[src/rtl/lut_cfg_pkg.sv]
// Shared definitions for the writable lookup table: state encoding, table geometry,
// and the column-major image extractor also used by the ROM golden models.
package lut_cfg_pkg;

    localparam int TBL_DEPTH  = 32;
    localparam int TBL_AW     = 5;
    // Widest entry the image extractor handles; narrower tables take the low bits.
    localparam int INIT_MAX_W = 64;

    localparam logic [1:0] ST_INIT  = 2'd0;
    localparam logic [1:0] ST_IDLE  = 2'd1;
    localparam logic [1:0] ST_CLEAR = 2'd2;

    // Bit b of entry a lives at img[TBL_DEPTH*b + a].
    function automatic logic [INIT_MAX_W-1:0] init_entry(
        input logic [TBL_DEPTH*INIT_MAX_W-1:0] img,
        input logic [TBL_AW-1:0]               a
    );
        logic [INIT_MAX_W-1:0] e;
        e = '0;
        for (int b = 0; b < INIT_MAX_W; b++) begin
            e[b] = img[TBL_DEPTH*b + int'(a)];
        end
        return e;
    endfunction

endpackage

[src/rtl/lut_ram_32xw.sv]
// 32-entry distributed RAM: one synchronous write port, one asynchronous read port.
module lut_ram_32xw
    import lut_cfg_pkg::*;
#(
    parameter int W = 32
) (
    input  logic              clk,
    input  logic              we_i,
    input  logic [TBL_AW-1:0] waddr_i,
    input  logic [W-1:0]      wdata_i,
    input  logic [TBL_AW-1:0] raddr_i,
    output logic [W-1:0]      rdata_o
);

    logic [W-1:0] mem_q [TBL_DEPTH];

    always_ff @(posedge clk) begin
        if (we_i) begin
            mem_q[waddr_i] <= wdata_i;
        end
    end

    assign rdata_o = mem_q[raddr_i];

endmodule

[src/rtl/lut_ram_cfg_top.sv]
// Writable 32-entry lookup table: self-initialising sweep, bulk clear, cfg write
// port and a 1-cycle registered lookup port (read-first on collisions).
module lut_ram_cfg_top
    import lut_cfg_pkg::*;
#(
    parameter int                              BUS_WIDTH  = 32,
    parameter logic [TBL_DEPTH*BUS_WIDTH-1:0]  INIT_VALUE = '0
) (
    input  logic                 clk,
    input  logic                 rst,
    input  logic                 cfg_valid,
    output logic                 cfg_ready,
    input  logic [TBL_AW-1:0]    cfg_addr,
    input  logic [BUS_WIDTH-1:0] cfg_data,
    input  logic                 cfg_clr,
    output logic                 tbl_ready,
    input  logic                 rd_en,
    input  logic [TBL_AW-1:0]    rd_addr,
    output logic [BUS_WIDTH-1:0] dout,
    output logic                 rd_vld
);

    localparam logic [TBL_DEPTH*INIT_MAX_W-1:0] INIT_EXT =
        (TBL_DEPTH*INIT_MAX_W)'(INIT_VALUE);
    localparam logic [TBL_AW-1:0] LAST = TBL_AW'(TBL_DEPTH-1);

    logic [BUS_WIDTH-1:0] init_tbl [TBL_DEPTH];

    for (genvar a = 0; a < TBL_DEPTH; a++) begin : g_init
        localparam logic [INIT_MAX_W-1:0] ENT = init_entry(INIT_EXT, TBL_AW'(a));
        assign init_tbl[a] = ENT[BUS_WIDTH-1:0];
    end

    logic [1:0]           state_q, state_d;
    logic [TBL_AW-1:0]    cnt_q, cnt_d;
    logic                 ready_q;
    logic [BUS_WIDTH-1:0] dout_q;
    logic                 rd_vld_q;

    logic                 we;
    logic [TBL_AW-1:0]    waddr;
    logic [BUS_WIDTH-1:0] wdata;
    logic [BUS_WIDTH-1:0] rdata;

    always_comb begin
        state_d = state_q;
        cnt_d   = cnt_q;
        we      = 1'b0;
        waddr   = cfg_addr;
        wdata   = cfg_data;
        case (state_q)
            ST_INIT: begin
                we    = 1'b1;
                waddr = cnt_q;
                wdata = init_tbl[cnt_q];
                cnt_d = cnt_q + 5'd1;
                if (cnt_q == LAST) state_d = ST_IDLE;
            end
            ST_IDLE: begin
                // A write paired with a clear still lands; the sweep then zeroes it.
                we = cfg_valid;
                if (cfg_clr) state_d = ST_CLEAR;
            end
            ST_CLEAR: begin
                we    = 1'b1;
                waddr = cnt_q;
                wdata = '0;
                cnt_d = cnt_q + 5'd1;
                if (cnt_q == LAST) state_d = ST_IDLE;
            end
            default: begin
                state_d = ST_INIT;
                cnt_d   = '0;
            end
        endcase
    end

    lut_ram_32xw #(.W(BUS_WIDTH)) u_ram (
        .clk     (clk),
        .we_i    (we & ~rst),
        .waddr_i (waddr),
        .wdata_i (wdata),
        .raddr_i (rd_addr),
        .rdata_o (rdata)
    );

    always_ff @(posedge clk) begin
        if (rst) begin
            state_q  <= ST_INIT;
            cnt_q    <= '0;
            ready_q  <= 1'b0;
            dout_q   <= '0;
            rd_vld_q <= 1'b0;
        end else begin
            state_q  <= state_d;
            cnt_q    <= cnt_d;
            // Ready is decoded from next state so it tracks state_q with no input path.
            ready_q  <= (state_d == ST_IDLE);
            dout_q   <= rdata;
            rd_vld_q <= rd_en & ready_q;
        end
    end

    assign cfg_ready = ready_q;
    assign tbl_ready = ready_q;
    assign dout      = dout_q;
    assign rd_vld    = rd_vld_q;

endmodule

[config.mk]
export PLATFORM = asap7
export DESIGN_NAME = lut_ram_cfg_top
export DESIGN_NICKNAME = d
export VERILOG_FILES = /design/src/rtl/lut_cfg_pkg.sv /design/src/rtl/lut_ram_32xw.sv /design/src/rtl/lut_ram_cfg_top.sv
export SDC_FILE = /design/constraint.sdc
export NUM_CORES = 1
export LEC_CHECK = 0
export ABC_CLOCK_PERIOD_IN_PS = 740
export BUFFER_PORTS_ARGS = -buffer_cell BUFx4_ASAP7_75t_R
export CAP_MARGIN = 20
export CORE_MARGIN = 2
export CORE_UTILIZATION = 30
export CORNER = TC
export DETAILED_ROUTE_END_ITERATION = 12
export MAX_ROUTING_LAYER = M5
export SLEW_MARGIN = 20
export SYNTH_ARGS = -nofsm -noshare
export SYNTH_HDL_FRONTEND = slang
export SYNTH_HIERARCHICAL = 1
export SYNTH_MINIMUM_KEEP_SIZE = 0
export SYNTH_SLANG_ARGS = --single-unit
export TNS_END_PERCENT = 5
[constraint.sdc]
# times in ps, capacitances in fF
create_clock -name clk -period 740 [get_ports clk]
set_input_delay 37 -clock clk [delete_from_list [all_inputs] [get_ports clk]]
set_output_delay 37 -clock clk [all_outputs]
set_load 0.5 [all_outputs]
[asap7_excerpts/config.mk]
# Excerpt of asap7/config.mk
# The design's config.mk overrides what is set with ?=.
export DONT_USE_CELLS          = *x1p*_ASAP7* *xp*_ASAP7*
export DONT_USE_CELLS          += SDF* ICG*
export IO_PLACER_H             ?= M4
export IO_PLACER_V             ?= M5
export MIN_ROUTING_LAYER       ?= M2
export MIN_CLK_ROUTING_LAYER   ?= M4
export MAX_ROUTING_LAYER       ?= M7
[asap7_excerpts/tech.lef]
# Excerpt of asap7/lef/asap7_tech_1x_201209.lef
LAYER M1
  TYPE ROUTING ;
  DIRECTION VERTICAL ;
  PITCH 0.036 ;
  WIDTH 0.018 ;
END M1
LAYER M2
  TYPE ROUTING ;
  DIRECTION HORIZONTAL ;
  WIDTH 0.018 ;
  PITCH 0.045 0.036 ;
END M2
LAYER M3
  TYPE ROUTING ;
  DIRECTION VERTICAL ;
  PITCH 0.036 ;
  WIDTH 0.018 ;
END M3
LAYER M4
  TYPE ROUTING ;
  DIRECTION HORIZONTAL ;
  PITCH 0.048 ;
  WIDTH 0.024 ;
END M4
LAYER M5
  TYPE ROUTING ;
  DIRECTION VERTICAL ;
  PITCH 0.048 ;
  WIDTH 0.024 ;
END M5
LAYER M6
  TYPE ROUTING ;
  DIRECTION HORIZONTAL ;
  PITCH 0.064 ;
  WIDTH 0.032 ;
END M6
LAYER M7
  TYPE ROUTING ;
  DIRECTION VERTICAL ;
  PITCH 0.064 ;
  WIDTH 0.032 ;
  TYPE ROUTING ;
  DIRECTION VERTICAL ;
END M7
# Excerpt of asap7/lef/asap7sc7p5t_28_R_1x_220121a.lef
SITE asap7sc7p5t
  CLASS CORE ;
  SIZE 0.054 BY 0.270 ;
END asap7sc7p5t
[asap7_excerpts/setRC.tcl]
# Excerpt of asap7/setRC.tcl
# kohm/um and fF/um, for estimates until the routed wires are extracted.
set_layer_rc -layer M2 -resistance 4.62311E-02 -capacitance 1.84542E-01
set_layer_rc -layer M3 -resistance 3.63251E-02 -capacitance 1.53955E-01
set_layer_rc -layer M4 -resistance 2.03083E-02 -capacitance 1.89434E-01
set_layer_rc -layer M5 -resistance 1.93005E-02 -capacitance 1.71593E-01
set_layer_rc -layer M6 -resistance 1.18619E-02 -capacitance 1.76146E-01
set_layer_rc -layer M7 -resistance 1.25311E-02 -capacitance 1.47030E-01
set_wire_rc -signal -resistance 3.23151E-02 -capacitance 1.73323E-01
set_wire_rc -clock -resistance 5.13971E-02 -capacitance 1.44549E-01
[asap7_excerpts/cells.lib]
/* Parts of the Liberty data used for synthesis and timing (excerpt, values as in the source). It
   holds, for a selection of cell families, the type with the most total area after synthesis of run
   1. Some cells of the worst setup path after synthesis of run 1 are included. Some of that path's
   arcs have their delay table, with only the index points near the path's slews and loads. The
   other tables are samples, cut to their first index points. All files have the units and
   conditions of the first. Everything else is left out. */
/* asap7/lib/NLDM/asap7sc7p5t_AO_RVT_TT_nldm_211120.lib.gz */
library (asap7sc7p5t_AO_RVT_TT_nldm_211120) {
  delay_model : table_lookup;
  capacitive_load_unit (1,ff);
  leakage_power_unit : "1pW";
  time_unit : "1ps";
  voltage_unit : "1V";
  input_threshold_pct_fall : 50;
  input_threshold_pct_rise : 50;
  nom_temperature : 25;
  nom_voltage : 0.7;
  output_threshold_pct_fall : 50;
  output_threshold_pct_rise : 50;
  slew_lower_threshold_pct_fall : 10;
  slew_lower_threshold_pct_rise : 10;
  slew_upper_threshold_pct_fall : 90;
  slew_upper_threshold_pct_rise : 90;
  operating_conditions (PVT_0P7V_25C) {
    process : 1;
    temperature : 25;
    voltage : 0.7;
  }
  cell (AO21x1_ASAP7_75t_R) {
    area : 0.08748;
    leakage_power () {
      value : 121.333;
    }
    pin (Y) {
      direction : output;
      function : "(A1 * A2) + (B)";
    }
    pin (A1) {
      direction : input;
      capacitance : 0.556025;
    }
    pin (A2) {
      direction : input;
      capacitance : 0.57002;
    }
    pin (B) {
      direction : input;
      capacitance : 0.570737;
    }
  }
}
/* asap7/lib/NLDM/asap7sc7p5t_INVBUF_RVT_TT_nldm_220122.lib.gz */
library (asap7sc7p5t_INVBUF_RVT_TT_nldm_211120) {
  lu_table_template (delay_template_7x7_x1) {
    variable_1 : input_net_transition;
    variable_2 : total_output_net_capacitance;
  }
  cell (BUFx3_ASAP7_75t_R) {
    area : 0.08748;
    pin (Y) {
      direction : output;
      function : "A";
      timing () {
        related_pin : "A";
        timing_sense : positive_unate;
        timing_type : combinational;
        cell_fall (delay_template_7x7_x1) {
          index_1 ("5, 10, 20, 40");
          index_2 ("5.76, 11.52");
          values ( \
            "22.6254, 29.2754", \
            "24.3236, 30.9962", \
            "27.9728, 34.4761", \
            "34.4179, 41.1153" \
          );
        }
      }
    }
    pin (A) {
      direction : input;
      capacitance : 0.62959;
    }
  }
  cell (INVx1_ASAP7_75t_R) {
    area : 0.04374;
    pin (Y) {
      direction : output;
      function : "!A";
      timing () {
        related_pin : "A";
        timing_sense : negative_unate;
        timing_type : combinational;
        cell_fall (delay_template_7x7_x1) {
          index_1 ("20, 40");
          index_2 ("1.44, 2.88, 5.76");
          values ( \
            "13.3743, 18.4017, 27.697", \
            "17.8226, 24.5832, 35.049" \
          );
        }
      }
    }
    pin (A) {
      direction : input;
      capacitance : 0.619928;
    }
  }
}
/* asap7/lib/NLDM/asap7sc7p5t_SEQ_RVT_TT_nldm_220123.lib */
library (asap7sc7p5t_SEQ_RVT_TT_nldm_220123) {
  lu_table_template (delay_template_7x7) {
    variable_1 : input_net_transition;
    variable_2 : total_output_net_capacitance;
  }
  power_lut_template (passive_power_template_7x1) {
    variable_1 : input_transition_time;
  }
  cell (DFFHQNx1_ASAP7_75t_R) {
    area : 0.2916;
    leakage_power () {
      value : 229.737;
    }
    pin (QN) {
      direction : output;
      function : "IQN";
      timing () {
        related_pin : "CLK";
        timing_sense : non_unate;
        timing_type : rising_edge;
        cell_rise (delay_template_7x7) {
          index_1 ("5, 10");
          index_2 ("1.44, 2.88, 5.76, 11.52");
          values ( \
            "51.7585, 59.6949, 73.0025, 96.6372", \
            "53.4897, 61.4278, 74.7336, 98.3684" \
          );
        }
      }
    }
    pin (CLK) {
      direction : input;
      capacitance : 0.474736;
      internal_power () {
        when : "(!D * !QN)";
        fall_power (passive_power_template_7x1) {
          index_1 ("5, 10");
          values ( \
            "0.573837, 0.570405" \
          );
        }
      }
    }
    pin (D) {
      direction : input;
      capacitance : 0.558822;
    }
    ff (IQN,IQNN) {
      clocked_on : "CLK";
      next_state : "!D";
    }
  }
}
/* asap7/lib/NLDM/asap7sc7p5t_SIMPLE_RVT_TT_nldm_211120.lib.gz */
library (asap7sc7p5t_SIMPLE_RVT_TT_nldm_211120) {
  lu_table_template (delay_template_7x7_x1) {
    variable_1 : input_net_transition;
    variable_2 : total_output_net_capacitance;
  }
  cell (AND2x2_ASAP7_75t_R) {
    area : 0.08748;
    pin (Y) {
      direction : output;
      function : "(A * B)";
      timing () {
        related_pin : "B";
        timing_sense : positive_unate;
        timing_type : combinational;
        cell_rise (delay_template_7x7_x1) {
          index_1 ("10, 20, 40");
          index_2 ("1.44, 2.88");
          values ( \
            "21.042, 24.6474", \
            "24.0901, 27.6689", \
            "29.1856, 32.8519" \
          );
        }
      }
    }
    pin (A) {
      direction : input;
      capacitance : 0.483326;
    }
    pin (B) {
      direction : input;
      capacitance : 0.526322;
    }
  }
  cell (NAND2x1_ASAP7_75t_R) {
    area : 0.08748;
    leakage_power () {
      value : 91.2355;
    }
    pin (Y) {
      direction : output;
      function : "(!A) + (!B)";
      timing () {
        related_pin : "B";
        timing_sense : negative_unate;
        timing_type : combinational;
        cell_rise (delay_template_7x7_x1) {
          index_1 ("20, 40");
          index_2 ("0.72, 1.44");
          values ( \
            "13.3084, 16.7799", \
            "17.7759, 22.5123" \
          );
        }
      }
    }
    pin (A) {
      direction : input;
      capacitance : 0.990183;
    }
    pin (B) {
      direction : input;
      capacitance : 0.990331;
    }
  }
  cell (OR2x2_ASAP7_75t_R) {
    area : 0.08748;
    pin (Y) {
      direction : output;
      function : "(A) + (B)";
      timing () {
        related_pin : "B";
        timing_sense : positive_unate;
        timing_type : combinational;
        cell_fall (delay_template_7x7_x1) {
          index_1 ("20, 40");
          index_2 ("1.44, 2.88");
          values ( \
            "27.3217, 30.7461", \
            "33.2661, 36.7419" \
          );
        }
      }
    }
    pin (A) {
      direction : input;
      capacitance : 0.506717;
    }
    pin (B) {
      direction : input;
      capacitance : 0.520764;
    }
  }
}
* Cells and area after synthesis of run 1, for the excerpt's cell types *
cells by type
  cell type         count  area of all instances (um^2)
  DFFHQNx1          1,064  310.262
  NAND2x1           996    87.130
  AO21x1            951    83.193
  BUFx3             122    10.673
  AND2x2            110    9.623
  INVx1             202    8.835
  OR2x2             5      0.437
  other types (21)  1,962  186.245
  total             5,412  696.399

* Worst setup path after synthesis of run 1, arc by arc *
Ideal clock, no wire load.

launch
  path type = register -> register
  clock arrival at the launching flip-flop = 0.0 ps

arcs
  cell type  timing arc  transitions   slew at the input (ps)  fanout  load (fF)  cell delay (ps)  arrival at the output (ps)
  DFFHQNx1   CLK -> QN   rise -> rise  0.0                     5       3.25       59.7             59.7
  BUFx2      A -> Y      rise -> rise  40.2                    10      6.76       39.2             98.8
  AND2x2     B -> Y      rise -> rise  33.7                    1       0.56       25.4             124.2
  AO21x1     B -> Y      rise -> rise  8.8                     1       0.53       14.3             138.5
  BUFx2      A -> Y      rise -> rise  9.9                     10      5.55       27.9             166.4
  INVx1      A -> Y      rise -> fall  28.0                    4       2.17       18.1             184.4
  OR3x1      C -> Y      fall -> fall  20.7                    3       3.07       41.5             225.9
  OR2x2      B -> Y      fall -> fall  27.3                    1       0.63       27.6             253.5
  BUFx3      A -> Y      fall -> fall  8.9                     10      7.45       25.9             279.4
  BUFx3      A -> Y      fall -> fall  21.1                    10      9.90       33.0             312.4
  NAND2x1    B -> Y      fall -> rise  26.6                    1       0.57       14.0             326.4
  OA21x2     B -> Y      rise -> rise  16.8                    1       0.56       22.2             348.7

end of the path
  arrival time = 348.7 ps
  data required time = 722.0 ps
  path slack = 373.4 ps

==> results.py, run 1 <==
metrics = {
    "yosys": {
        "synth.top_cells.by_area": "DFFHQNx1_ASAP7_75t_R, NAND2x1_ASAP7_75t_R, AO21x1_ASAP7_75t_R",
        "ys_types": 28,
        "syn-instance-count": 5412,
        "postSynthAreaPerCell_um2": 0.129,
        "synth_flop_cell": "DFFHQNx1_ASAP7_75t_R",
        "mappedNetlistArea_um2": 696,
        "synth-compound-area-share": 0.217,
        "synth_area_leader_cell": "DFFHQNx1_ASAP7_75t_R",
        "yosysWarnings": 33,
        "synth_register_bits": 1064,
        "synth_async_sr_flop_share": 0,
        "synth-simple-area-share": 0.266,
        "synth_comb_area_leader": "simple AND/OR/NAND/NOR gates",
        "seq_area_frac_synth": 0.446,
        "synth_cell_count_leaders": "DFFHQNx1_ASAP7_75t_R, NAND2x1_ASAP7_75t_R, AO21x1_ASAP7_75t_R, NOR2x1_ASAP7_75t_R, BUFx2_ASAP7_75t_R",
        "cell_with_the_most_instances_after_synthesis": "DFFHQNx1_ASAP7_75t_R",
        "post_synth_xor_area_fraction": 0,
        "synth_fp_nets": 5459,
        "synth_top_area_share": 0.446,
        "adder_cell_fraction_of_synth_area": 0,
    },
    "routing": {
        "totalWireLength_um": 17100,
        "m4WireLength_um": 1380,
        "m3WireLength_um": 7890,
        "vias": 45700,
        "dr.pass1.iters": 6,
        "drt-initial-drc-count": 1136,
        "drt-vias-per-instance": 8.13,
        "wl_m2_um": 7670,
        "ant_nets": 0,
        "post-route-drc-count": 0,
        "wl_per_cell_um": 3.04,
    },
    "worst_setup_path": {
        "worst_setup_path_end_kind": "flip-flop",
        "critical_path.cell_chain": "INVx2, BUFx3, AO21x1, INVx1, AND3x1, AND2x2, BUFx6f, NOR2x1, AO21x1",
        "worst-endpoint-required_ps": 826,
        "crit_slowest_cell": "DFFHQNx1_ASAP7_75t_R",
        "worst_path_most_repeated_cell": "AO21x1_ASAP7_75t_R",
        "critPathTopFamily": "buffers and inverters",
        "worst_setup_path_start_kind": "flip-flop",
        "cp_data_arrival_time_ps": 692,
        "critical_path_buf_inv_count": 4,
        "timing.critical_path.slowest_cell_delay_ps": 100,
        "worstSetupPathType": "flip-flop to flip-flop",
        "critPathMaxFanout": 38,
    },
    "layout": {
        "design_area_um2": 723,
        "finish.net_count": 5182,
        "layout-drive-gt1-share": 0.188,
        "synthesis_to_finish_area_growth_pct": 3.81,
        "fillCellCount": 10000,
        "insertedDiodeCount": 0,
    },
    "grt": {
        "grt_util_all_layers": 0.0938,
        "grt_pass1_wl_um": 24600,
        "first_global_vias": 39600,
        "maximum_number_of_pins_on_one_net_before_global_route_repair": 110,
        "gr-total-overflow": 0,
    },
    "pwr": {
        "irDropWorstVdd_mv": 2.35,
        "pwr_density_cell_nw_per_um2": 5550,
        "total_leakage_power_uw": 0.674,
    },
    "die": {
        "die_width_um": 52.2,
        "row_count": 177,
        "die_area_um2": 2720,
        "initial_utilization": 0.303,
        "io_pins": 82,
        "design.core.area_um2": 2300,
        "floorplan_die_height_um": 52.2,
    },
    "place": {
        "hpwlAfterDp_um": 10300,
        "placement.cell_area_um2": 688,
        "gpl.final_weighted_congestion": 0.599,
        "buffer_ports.inserted": 81,
    },
    "timing": {
        "slew_headroom": 0.0789,
        "timing.final.crit_period_ps": 606,
        "finClkSkew_ps": 10.9,
        "finalCritPeriodShare": 0.819,
        "fmax_mhz": 1650,
        "timing.final.setup_violations": 0,
        "final-max-slew-violation-count": 0,
        "count_of_final_hold_check_violations": 0,
        "setup_tns_ps": 0,
        "worst_pin_slew_ps": 295,
        "unrepaired_setup_endpoints_after_global_routing": "false",
    },
    "clocking": {
        "clk_root_buffer_cell": "BUFx16f_ASAP7_75t_R",
        "worst_skew_pair.late_latency_ps": 97,
        "numClockSinks": 1064,
        "clk_path_buf_depth": 3,
        "cts-htree-levels": 2,
        "worst_setup_hold_path_clk_slew_ps": 17,
        "tritoncts": "built",
        "cts_made_buffers": 59,
        "post_cts_setup_inserts": 0,
    },
    "run": {
        "max-cap-violations": 0,
    },
    "outcome": {
        "status": "complete, no violations",
    },
    "worst_hold_path": {
        "min-delay-path-class": "primary input to flip-flop",
    },
}
## layout make-up
type | instances | area, um^2 | area share
clock buffers | 103 | 32.7 | 0.0453
well taps | 443 | 12.9 | 0.0179
multi-input cells | 3620 | 336 | 0.465
repair buffers | 184 | 21.1 | 0.0292
inverters | 206 | 9.23 | 0.0128
clock inverters | 7 | 0.569 | 0.000787
flip-flops and latches | 1064 | 310 | 0.429
## kinds of logic after synthesis
| family | count (synthesis) |
|---|---|
| DFF | 1064 |
| buffers and inverters | 728 |
| and+or+nand+nor | 2101 |
| AOI/OAI and AO/OA | 1519 |
## metal layers
layer  up-vias  GRT usage  share of wire
M1       17500          -              -
M2       25900      0.188           0.45
M3        2222      0.142           0.46
M4         162     0.0136          0.081
M5           0    0.00644          0.010
M6           0          -              0
M7           -          -              0
## placed cells by master (no fill, tap or decap), types with 9 or more instances in the layout
master,instances
OR3x1_ASAP7_75t_R,16
INVx1_ASAP7_75t_R,200
BUFx2_ASAP7_75t_R,25
OR4x1_ASAP7_75t_R,53
BUFx4_ASAP7_75t_R,80
AND3x1_ASAP7_75t_R,126
OA21x2_ASAP7_75t_R,270
NAND2x1_ASAP7_75t_R,996
DFFHQNx1_ASAP7_75t_R,1064
BUFx4f_ASAP7_75t_R,12
AO33x2_ASAP7_75t_R,177
NOR2x1_ASAP7_75t_R,776
BUFx3_ASAP7_75t_R,45
BUFx24_ASAP7_75t_R,62
AND4x1_ASAP7_75t_R,15
AND2x2_ASAP7_75t_R,110
BUFx6f_ASAP7_75t_R,36
AO21x1_ASAP7_75t_R,951
AOI22x1_ASAP7_75t_R,9
OA211x2_ASAP7_75t_R,108
BUFx10_ASAP7_75t_R,21
## report_power, final
part | switching (uW) | total [uW] | internal [uW]
Combinational | 196 | 442 | 245
Sequential | 91.3 | 1990 | 1900
Clock | 611 | 1580 | 974
Total | 898 | 4020 | 3120
## state kept, by name, indices dropped and copies added, names as in the netlist
signal,cells
cnt_q,5
dout,32
rd_vld,1
state_q,2
u_ram/mem_q,1024
## worst min-delay path, cell delays in order
cell	delay, ps
BUFx2_ASAP7_75t_R	15
BUFx4_ASAP7_75t_R	24
BUFx2_ASAP7_75t_R	18
AND3x1_ASAP7_75t_R	15
BUFx2_ASAP7_75t_R	17
## path summary, 6_finish.rpt
| path | startpoint | to | slack [ps] | depth (start not counted) |
|---|---|---|---|---|
| max | state_q[0] | u_ram/mem_q[22][27] | 134 | 9 |
| min | rd_en | rd_vld | 15 | 5 |
| max reg2reg | state_q[0] | u_ram/mem_q[22][27] | 134 | 9 |
| min reg2reg | u_ram/mem_q[20][9] | u_ram/mem_q[20][9] | 65 | 2 |
## repair_timing
| action | 4_1_cts | 5_1_grt |
|---|---|---|
| hold buffers | 11 | 0 |
| resized for setup | 0 | 0 |
| hold endpoints to repair | 6 | 0 |
| setup endpoints to repair | 0 | 0 |
## through the flow
step / cells / hold slack (ps) / utilization / setup slack (ps) / power (uW)
6_report: 5627 / 14.5 / 0.314 / 134 / 4020
4_1_cts: 5623 / 1.44 / 0.314 / 141 / 4030
3_5_place_dp: 5502 / 64.9 / 0.299 / 150 / 2480
5_1_grt: 5627 / 5.48 / 0.314 / 116 / 4100
3_3_place_gp: 5499 / 64.9 / 0.299 / 168 / 2480
2_1_floorplan: 5412 / 40.3 / - / 373 / 2420
Note: power is estimated with default switching activity, not from simulation.
==> run 2: changes to the inputs <==
- ABC_CLOCK_PERIOD_IN_PS: 740 -> 511
- clock period: 740 -> 511 ps (I/O delays scaled with it)
==> run 2 against run 1 <==
Hold slack improved by 4.8 ps. Die area unchanged. Worst setup slack lost 110 ps. First-iteration DRC count increased by 11%. Global-route usage increased by 0.24 points. Clock-buffer cell count fell by 9. Sequential share of layout area down 0.22 points.
==> results.py, run 2 (synthesis results as in run 1) <==
metrics = {
    "outcome": {
        "status": "complete, no violations",
    },
    "worst_hold_path": {
        "min-delay-path-class": "primary input to flip-flop",
    },
    "die": {
        "io_pins": 82,
        "floorplan_die_height_um": 52.2,
        "die_area_um2": 2720,
        "initial_utilization": 0.303,
        "row_count": 177,
        "design.core.area_um2": 2300,
        "die_width_um": 52.2,
    },
    "timing": {
        "hold_slack_ps": 19.3,
        "unrepaired_setup_endpoints_after_global_routing": "false",
        "worst_pin_slew_ps": 204,
        "timing.final.crit_period_ps": 482,
        "finClkSkew_ps": 12.2,
        "final-max-slew-violation-count": 0,
        "slew_headroom": 0.364,
        "finalCritPeriodShare": 0.944,
        "setup_tns_ps": 0,
        "fmax_mhz": 2070,
        "count_of_final_hold_check_violations": 0,
        "timing.final.setup_violations": 0,
        "finalWorstSetupSlack_ps": 28.8,
    },
    "place": {
        "hpwlAfterDp_um": 10600,
        "buffer_ports.inserted": 81,
        "gpl.final_weighted_congestion": 0.615,
        "placed_cells_incl_taps": 5569,
        "dp_worst_setup_slack_ps": 46.5,
    },
    "layout": {
        "insertedDiodeCount": 0,
        "layout.cells.most_common": "DFFHQNx1_ASAP7_75t_R",
        "final_cell_mix": "DFFHQNx1_ASAP7_75t_R, NAND2x1_ASAP7_75t_R, AO21x1_ASAP7_75t_R, NOR2x1_ASAP7_75t_R, OA21x2_ASAP7_75t_R",
        "registers.top_by_ff_count": "u_ram/mem_q",
        "synthesis_to_finish_area_growth_pct": 4.35,
        "largest_reg_flops": 1024,
        "utilization": 0.316,
        "finish.net_count": 5247,
        "layout-drive-gt1-share": 0.197,
        "fillCellCount": 9949,
        "post_layout_nonfiller_instances": 5683,
    },
    "grt": {
        "maximum_number_of_pins_on_one_net_before_global_route_repair": 79,
        "grt_util_all_layers": 0.0961,
        "gr-total-overflow": 0,
        "grt_pass1_wl_um": 25100,
        "first_global_vias": 40000,
    },
    "routing": {
        "vias": 46700,
        "wl_per_cell_um": 3.09,
        "ant_nets": 0,
        "dr.pass1.iters": 4,
        "drt-initial-drc-count": 1257,
        "drt-vias-per-instance": 8.22,
        "post-route-drc-count": 0,
        "totalWireLength_um": 17600,
    },
    "clocking": {
        "clk_root_buffer_cell": "BUFx16f_ASAP7_75t_R",
        "cts_repair_resize_count": 0,
        "worst_skew_pair.late_latency_ps": 98,
        "cts_made_buffers": 57,
        "worst_setup_hold_path_clk_slew_ps": 16,
        "numClockSinks": 1064,
        "tritoncts": "built",
        "cts-htree-levels": 2,
        "clk_path_buf_depth": 3,
    },
    "worst_setup_path": {
        "worst_path_most_repeated_cell": "NOR2x1_ASAP7_75t_R",
        "critPathMaxFanout": 14,
        "critical_path_buf_inv_count": 1,
        "critical_path.cell_chain": "NOR2x1, NOR2x1, OA21x2, AND3x1, AND4x1, BUFx3, NOR2x1, AO21x1",
        "cp_data_arrival_time_ps": 568,
        "timing.critical_path.slowest_cell_delay_ps": 119,
        "worst-endpoint-required_ps": 597,
        "crit_slowest_cell": "AND4x1_ASAP7_75t_R",
        "worst_setup_path_start_kind": "flip-flop",
        "critPathTopFamily": "simple AND/OR/NAND/NOR gates",
        "worstSetupPathType": "flip-flop to flip-flop",
        "worst_setup_path_end_kind": "flip-flop",
    },
    "run": {
        "max-cap-violations": 0,
    },
    "pwr": {
        "irDropWorstVdd_mv": 3.62,
        "pwr_density_cell_nw_per_um2": 7800,
        "total_leakage_power_uw": 0.682,
    },
}
-- run 2: cell count changes in the layout (fill, tap and decap cells not counted), sizes merged --
cell     delta
BUF        +58
CKINVDC     +2
INV         -4
-- run 2: worst register-to-register path, delay by kind of cell, from the launching register on --
kind	cells	stage delay, ps
flops	1	100
simple gates	5	251
buf+inv	1	61
compound gates	2	58
-- run 2: through the flow --
| step | instance area [um^2] | total power [uW] |
|---|---|---|
| after floorplan | 696 | 3500 |
| after global placement | 695 | 3600 |
| after detailed placement | 695 | 3600 |
| after CTS | 726 | 5680 |
| after global routing | 727 | 5780 |
| final | 727 | 5670 |
-- run 2: per-layer routing --
layer  track usage  share of wire  vias to the layer above  wire, um
M7               -              0                        -         0
M6               -              0                        0         0
M5         0.00672          0.010                        0       177
M4          0.0169          0.088                      141      1550
M3           0.142           0.46                     2425      8010
M2           0.193           0.45                    26600      7820
M1               -              -                    17600         -
-- run 2: area by class of cell --
class / instances / area, um^2 / share of cell area
clock buffers: 94 / 29.3 / 0.0404
clock inverters: 5 / 1.04 / 0.00142
inverters: 206 / 9.23 / 0.0127
multi-input cells: 3620 / 336 / 0.463
flip-flops and latches: 1064 / 310 / 0.427
well taps: 443 / 12.9 / 0.0178
repair buffers: 251 / 27.8 / 0.0382
-- run 2: worst paths after layout --
path / slack, ps / to / from / cells past startpoint
max: 29 / u_ram/mem_q[28][2] / state_q[0] / 8
min: 19 / rd_vld / rd_en / 6
max reg2reg: 29 / u_ram/mem_q[28][2] / state_q[0] / 8
min reg2reg: 65 / u_ram/mem_q[12][7] / u_ram/mem_q[12][7] / 2
-- run 2: what timing repair did --
action / 4_1_cts / 5_1_grt
hold endpoints to repair: 6 / 0
hold buffers: 14 / 0
setup buffers: 0 / 0
-- run 2: report_power, final --
part / total, uW / switching, uW / internal [uW] / leakage, uW
Clock: 2150 / 879 / 1270 / 0.0473
Combinational: 643 / 283 / 359 / 0.404
Sequential: 2880 / 132 / 2750 / 0.230
Total: 5670 / 1290 / 4370 / 0.682
==> run 3: changes to the inputs <==
- ABC_AREA: default -> 1
==> run 3 against run 2 <==
Highest routed layer unchanged. Clock skew increased by 0.72 ps. Area after synthesis increased by 15%. Power decreased by 11%. Non-clock buffer count increased by 151. Sequential power decreased by 13%. Worst setup slack got worse by 4.4 ps. Wire length increased by 8.2%.
==> results.py, run 3 <==
metrics = {
    "outcome": {
        "status": "complete, no violations",
    },
    "routing": {
        "wl_per_cell_um": 2.57,
        "drt-vias-per-instance": 7.19,
        "dr.pass1.iters": 7,
        "wl_m2_um": 7890,
        "drt-initial-drc-count": 883,
        "totalWireLength_um": 19000,
        "m3WireLength_um": 9710,
        "highest_layer": "M5",
        "m4WireLength_um": 1120,
        "ant_nets": 0,
        "post-route-drc-count": 0,
        "vias": 53100,
    },
    "pwr": {
        "netSwitchingPower_uw": 1140,
        "proportion_of_total_power_due_to_net_switching": 0.227,
        "power_frac_seq": 0.499,
        "total_leakage_power_uw": 0.818,
        "irDropWorstVdd_mv": 3.69,
        "power.share.clock": 0.443,
        "pwr_density_cell_nw_per_um2": 5930,
        "intPower_uw": 3880,
        "combinationalPowerShare": 0.058,
    },
    "yosys": {
        "synth_register_bits": 1064,
        "synth_area_leader_cell": "DFFHQNx1_ASAP7_75t_R",
        "cell_with_the_most_instances_after_synthesis": "DFFHQNx1_ASAP7_75t_R",
        "synth.top_cells.by_area": "DFFHQNx1_ASAP7_75t_R, NOR2x1_ASAP7_75t_R, NAND2x1_ASAP7_75t_R",
        "yosysWarnings": 33,
        "ys_types": 26,
        "mappedNetlistArea_um2": 801,
        "synth_fp_nets": 6873,
        "seq_area_frac_synth": 0.387,
        "postSynthAreaPerCell_um2": 0.117,
        "synth_flop_cell": "DFFHQNx1_ASAP7_75t_R",
        "syn-instance-count": 6826,
        "synth_async_sr_flop_share": 0,
        "synth_cell_count_leaders": "DFFHQNx1_ASAP7_75t_R, INVx1_ASAP7_75t_R, NOR2x1_ASAP7_75t_R, NAND2x1_ASAP7_75t_R, AO21x1_ASAP7_75t_R",
        "synth_top_area_share": 0.387,
    },
    "layout": {
        "utilization": 0.320,
        "layout-drive-gt1-share": 0.104,
        "largest_reg_flops": 1024,
        "final_cell_mix": "DFFHQNx1_ASAP7_75t_R, INVx1_ASAP7_75t_R, NOR2x1_ASAP7_75t_R, NAND2x1_ASAP7_75t_R, AO21x1_ASAP7_75t_R",
        "insertedDiodeCount": 0,
        "area_taken_by_flip_flops_and_latches_um2": 310,
        "area_used_by_multi_input_combinational_logic_um2": 399,
        "synthesis_to_finish_area_growth_pct": 5.77,
        "fillCellCount": 12200,
        "finish.net_count": 6814,
        "registers.top_by_ff_count": "u_ram/mem_q",
        "layout.cells.most_common": "DFFHQNx1_ASAP7_75t_R",
    },
    "clocking": {
        "clk_path_buf_depth": 3,
        "numClockSinks": 1064,
        "worst_setup_hold_path_clk_slew_ps": 16,
        "cts_made_buffers": 58,
        "clk_root_buffer_cell": "BUFx16f_ASAP7_75t_R",
        "tritoncts": "built",
        "post_cts_setup_inserts": 0,
        "cts-htree-levels": 2,
        "post_cts_hold_buffer_count": 98,
        "worst_skew_pair.late_latency_ps": 100,
        "cts_repair_resize_count": 0,
    },
    "timing": {
        "setup_tns_ps": 0,
        "slew_headroom": 0.216,
        "timing.final.crit_period_ps": 487,
        "worst_pin_slew_ps": 251,
        "count_of_final_hold_check_violations": 0,
        "finClkSkew_ps": 12.9,
        "fmax_mhz": 2050,
        "unrepaired_setup_endpoints_after_global_routing": "false",
        "finalWorstSetupSlack_ps": 24.4,
        "final-max-slew-violation-count": 0,
        "hold_slack_ps": 17.0,
        "timing.final.setup_violations": 0,
        "finalCritPeriodShare": 0.952,
    },
    "worst_setup_path": {
        "worst_setup_path_end_kind": "flip-flop",
        "critPathMaxFanout": 42,
        "reg2reg_to": "u_ram/mem_q[22][1]",
        "worst-r2r-setup-slack_ps": 24,
        "worst-endpoint-required_ps": 589,
        "cp_data_arrival_time_ps": 565,
        "timing.reg2reg.worst_path_depth": 10,
        "worstReg2RegStart": "state_q[0]",
        "worst_setup_path_start_kind": "flip-flop",
        "worstSetupPathType": "flip-flop to flip-flop",
    },
    "die": {
        "die_area_um2": 3100,
        "io_pins": 82,
        "design.core.area_um2": 2650,
        "row_count": 190,
        "floorplan_die_height_um": 55.7,
        "initial_utilization": 0.303,
        "die_width_um": 55.7,
    },
    "place": {
        "dp_worst_setup_slack_ps": 49.6,
        "gpl.final_weighted_congestion": 0.601,
        "buffer_ports.inserted": 81,
        "hpwlAfterDp_um": 12000,
    },
    "worst_hold_path": {
        "hold_path.startpoint": "cfg_data[13]",
        "min-delay-path-class": "primary input to flip-flop",
        "hold-path-cell-count": 5,
        "hold_path_end": "u_ram/mem_q[9][13]",
    },
    "grt": {
        "first_global_vias": 47500,
        "gr-total-overflow": 0,
        "grt_pass1_wl_um": 28000,
        "maximum_number_of_pins_on_one_net_before_global_route_repair": 81,
        "grt_util_all_layers": 0.0935,
    },
    "run": {
        "max-cap-violations": 0,
    },
}
## run 3: cell types whose count changed in the layout (fill, tap and decap cells not counted), moves of 42 or more
| cell | delta |
|---|---|
| OAI21x1_ASAP7_75t_R | +372 |
| BUFx6f_ASAP7_75t_R | +42 |
| INVx1_ASAP7_75t_R | +842 |
| AND3x1_ASAP7_75t_R | -113 |
| OA21x2_ASAP7_75t_R | -209 |
| NOR2x1_ASAP7_75t_R | +255 |
| BUFx2_ASAP7_75t_R | +78 |
| AOI21x1_ASAP7_75t_R | +586 |
| OA211x2_ASAP7_75t_R | -108 |
| OR4x1_ASAP7_75t_R | -53 |
| AO33x2_ASAP7_75t_R | -177 |
## run 3: worst max path at each step
| stage | start | end | cells after the start |
|---|---|---|---|
| 4_1_cts | state_q[0] | u_ram/mem_q[20][10] | 10 |
| 5_1_grt | state_q[0] | u_ram/mem_q[22][1] | 10 |
| 2_1_floorplan | state_q[0] | u_ram/mem_q[9][3] | 11 |
| 3_3_place_gp | state_q[0] | u_ram/mem_q[20][10] | 10 |
| 6_report | state_q[0] | u_ram/mem_q[22][1] | 10 |
| 3_5_place_dp | state_q[0] | u_ram/mem_q[20][10] | 10 |
## run 3: through the flow
stage	area (um^2)	cells	power, uW
2_1_floorplan	801	6826	2830
3_3_place_gp	807	7181	2870
3_5_place_dp	807	7181	2870
4_1_cts	847	7388	5050
5_1_grt	847	7388	5110
6_report	847	7388	5020
## run 3: final cells by class
cell class	instances	share of cell area
clock buffers	89	0.0349
clock inverters	20	0.00356
inverters	1049	0.0547
multi-input cells	4192	0.471
flip-flops and latches	1064	0.366
well taps	572	0.0197
repair buffers	402	0.0501
## run 3: per-layer routing
metal,global-route usage,vias up
M1,-,20900
M2,0.171,30100
M3,0.158,1971
M4,0.00824,193
M5,0.00778,0
M6,-,0
M7,-,-
## run 3: kinds of logic (layout without fill, tap and decap cells)
group                  Yosys count  after routing  share of synthesized area
AND/OR/NAND/NOR               2182           2182                      0.241
flip-flops                    1064           1064                      0.387
buffers and inverters         1570           1560                      0.115
AO/OA/AOI/OAI                 2010           2010                      0.257
## run 3: power groups by stage
stage	Sequential (uW)	Combinational [uW]	Clock [uW]
3_5_place_dp	2590	280	0
2_1_floorplan	2590	236	0
5_1_grt	2500	301	2310
4_1_cts	2510	291	2250
6_report	2510	289	2230
3_3_place_gp	2590	280	0
## run 3: worst max-delay path: stages, from the launching register on
cell	delay (ps)
DFFHQNx1_ASAP7_75t_R	85
NAND2x1_ASAP7_75t_R	46
INVx1_ASAP7_75t_R	14
AO21x1_ASAP7_75t_R	29
INVx1_ASAP7_75t_R	15
AND3x1_ASAP7_75t_R	70
BUFx3_ASAP7_75t_R	44
NAND2x2_ASAP7_75t_R	12
BUFx6f_ASAP7_75t_R	29
NOR2x1_ASAP7_75t_R	27
AO21x1_ASAP7_75t_R	22
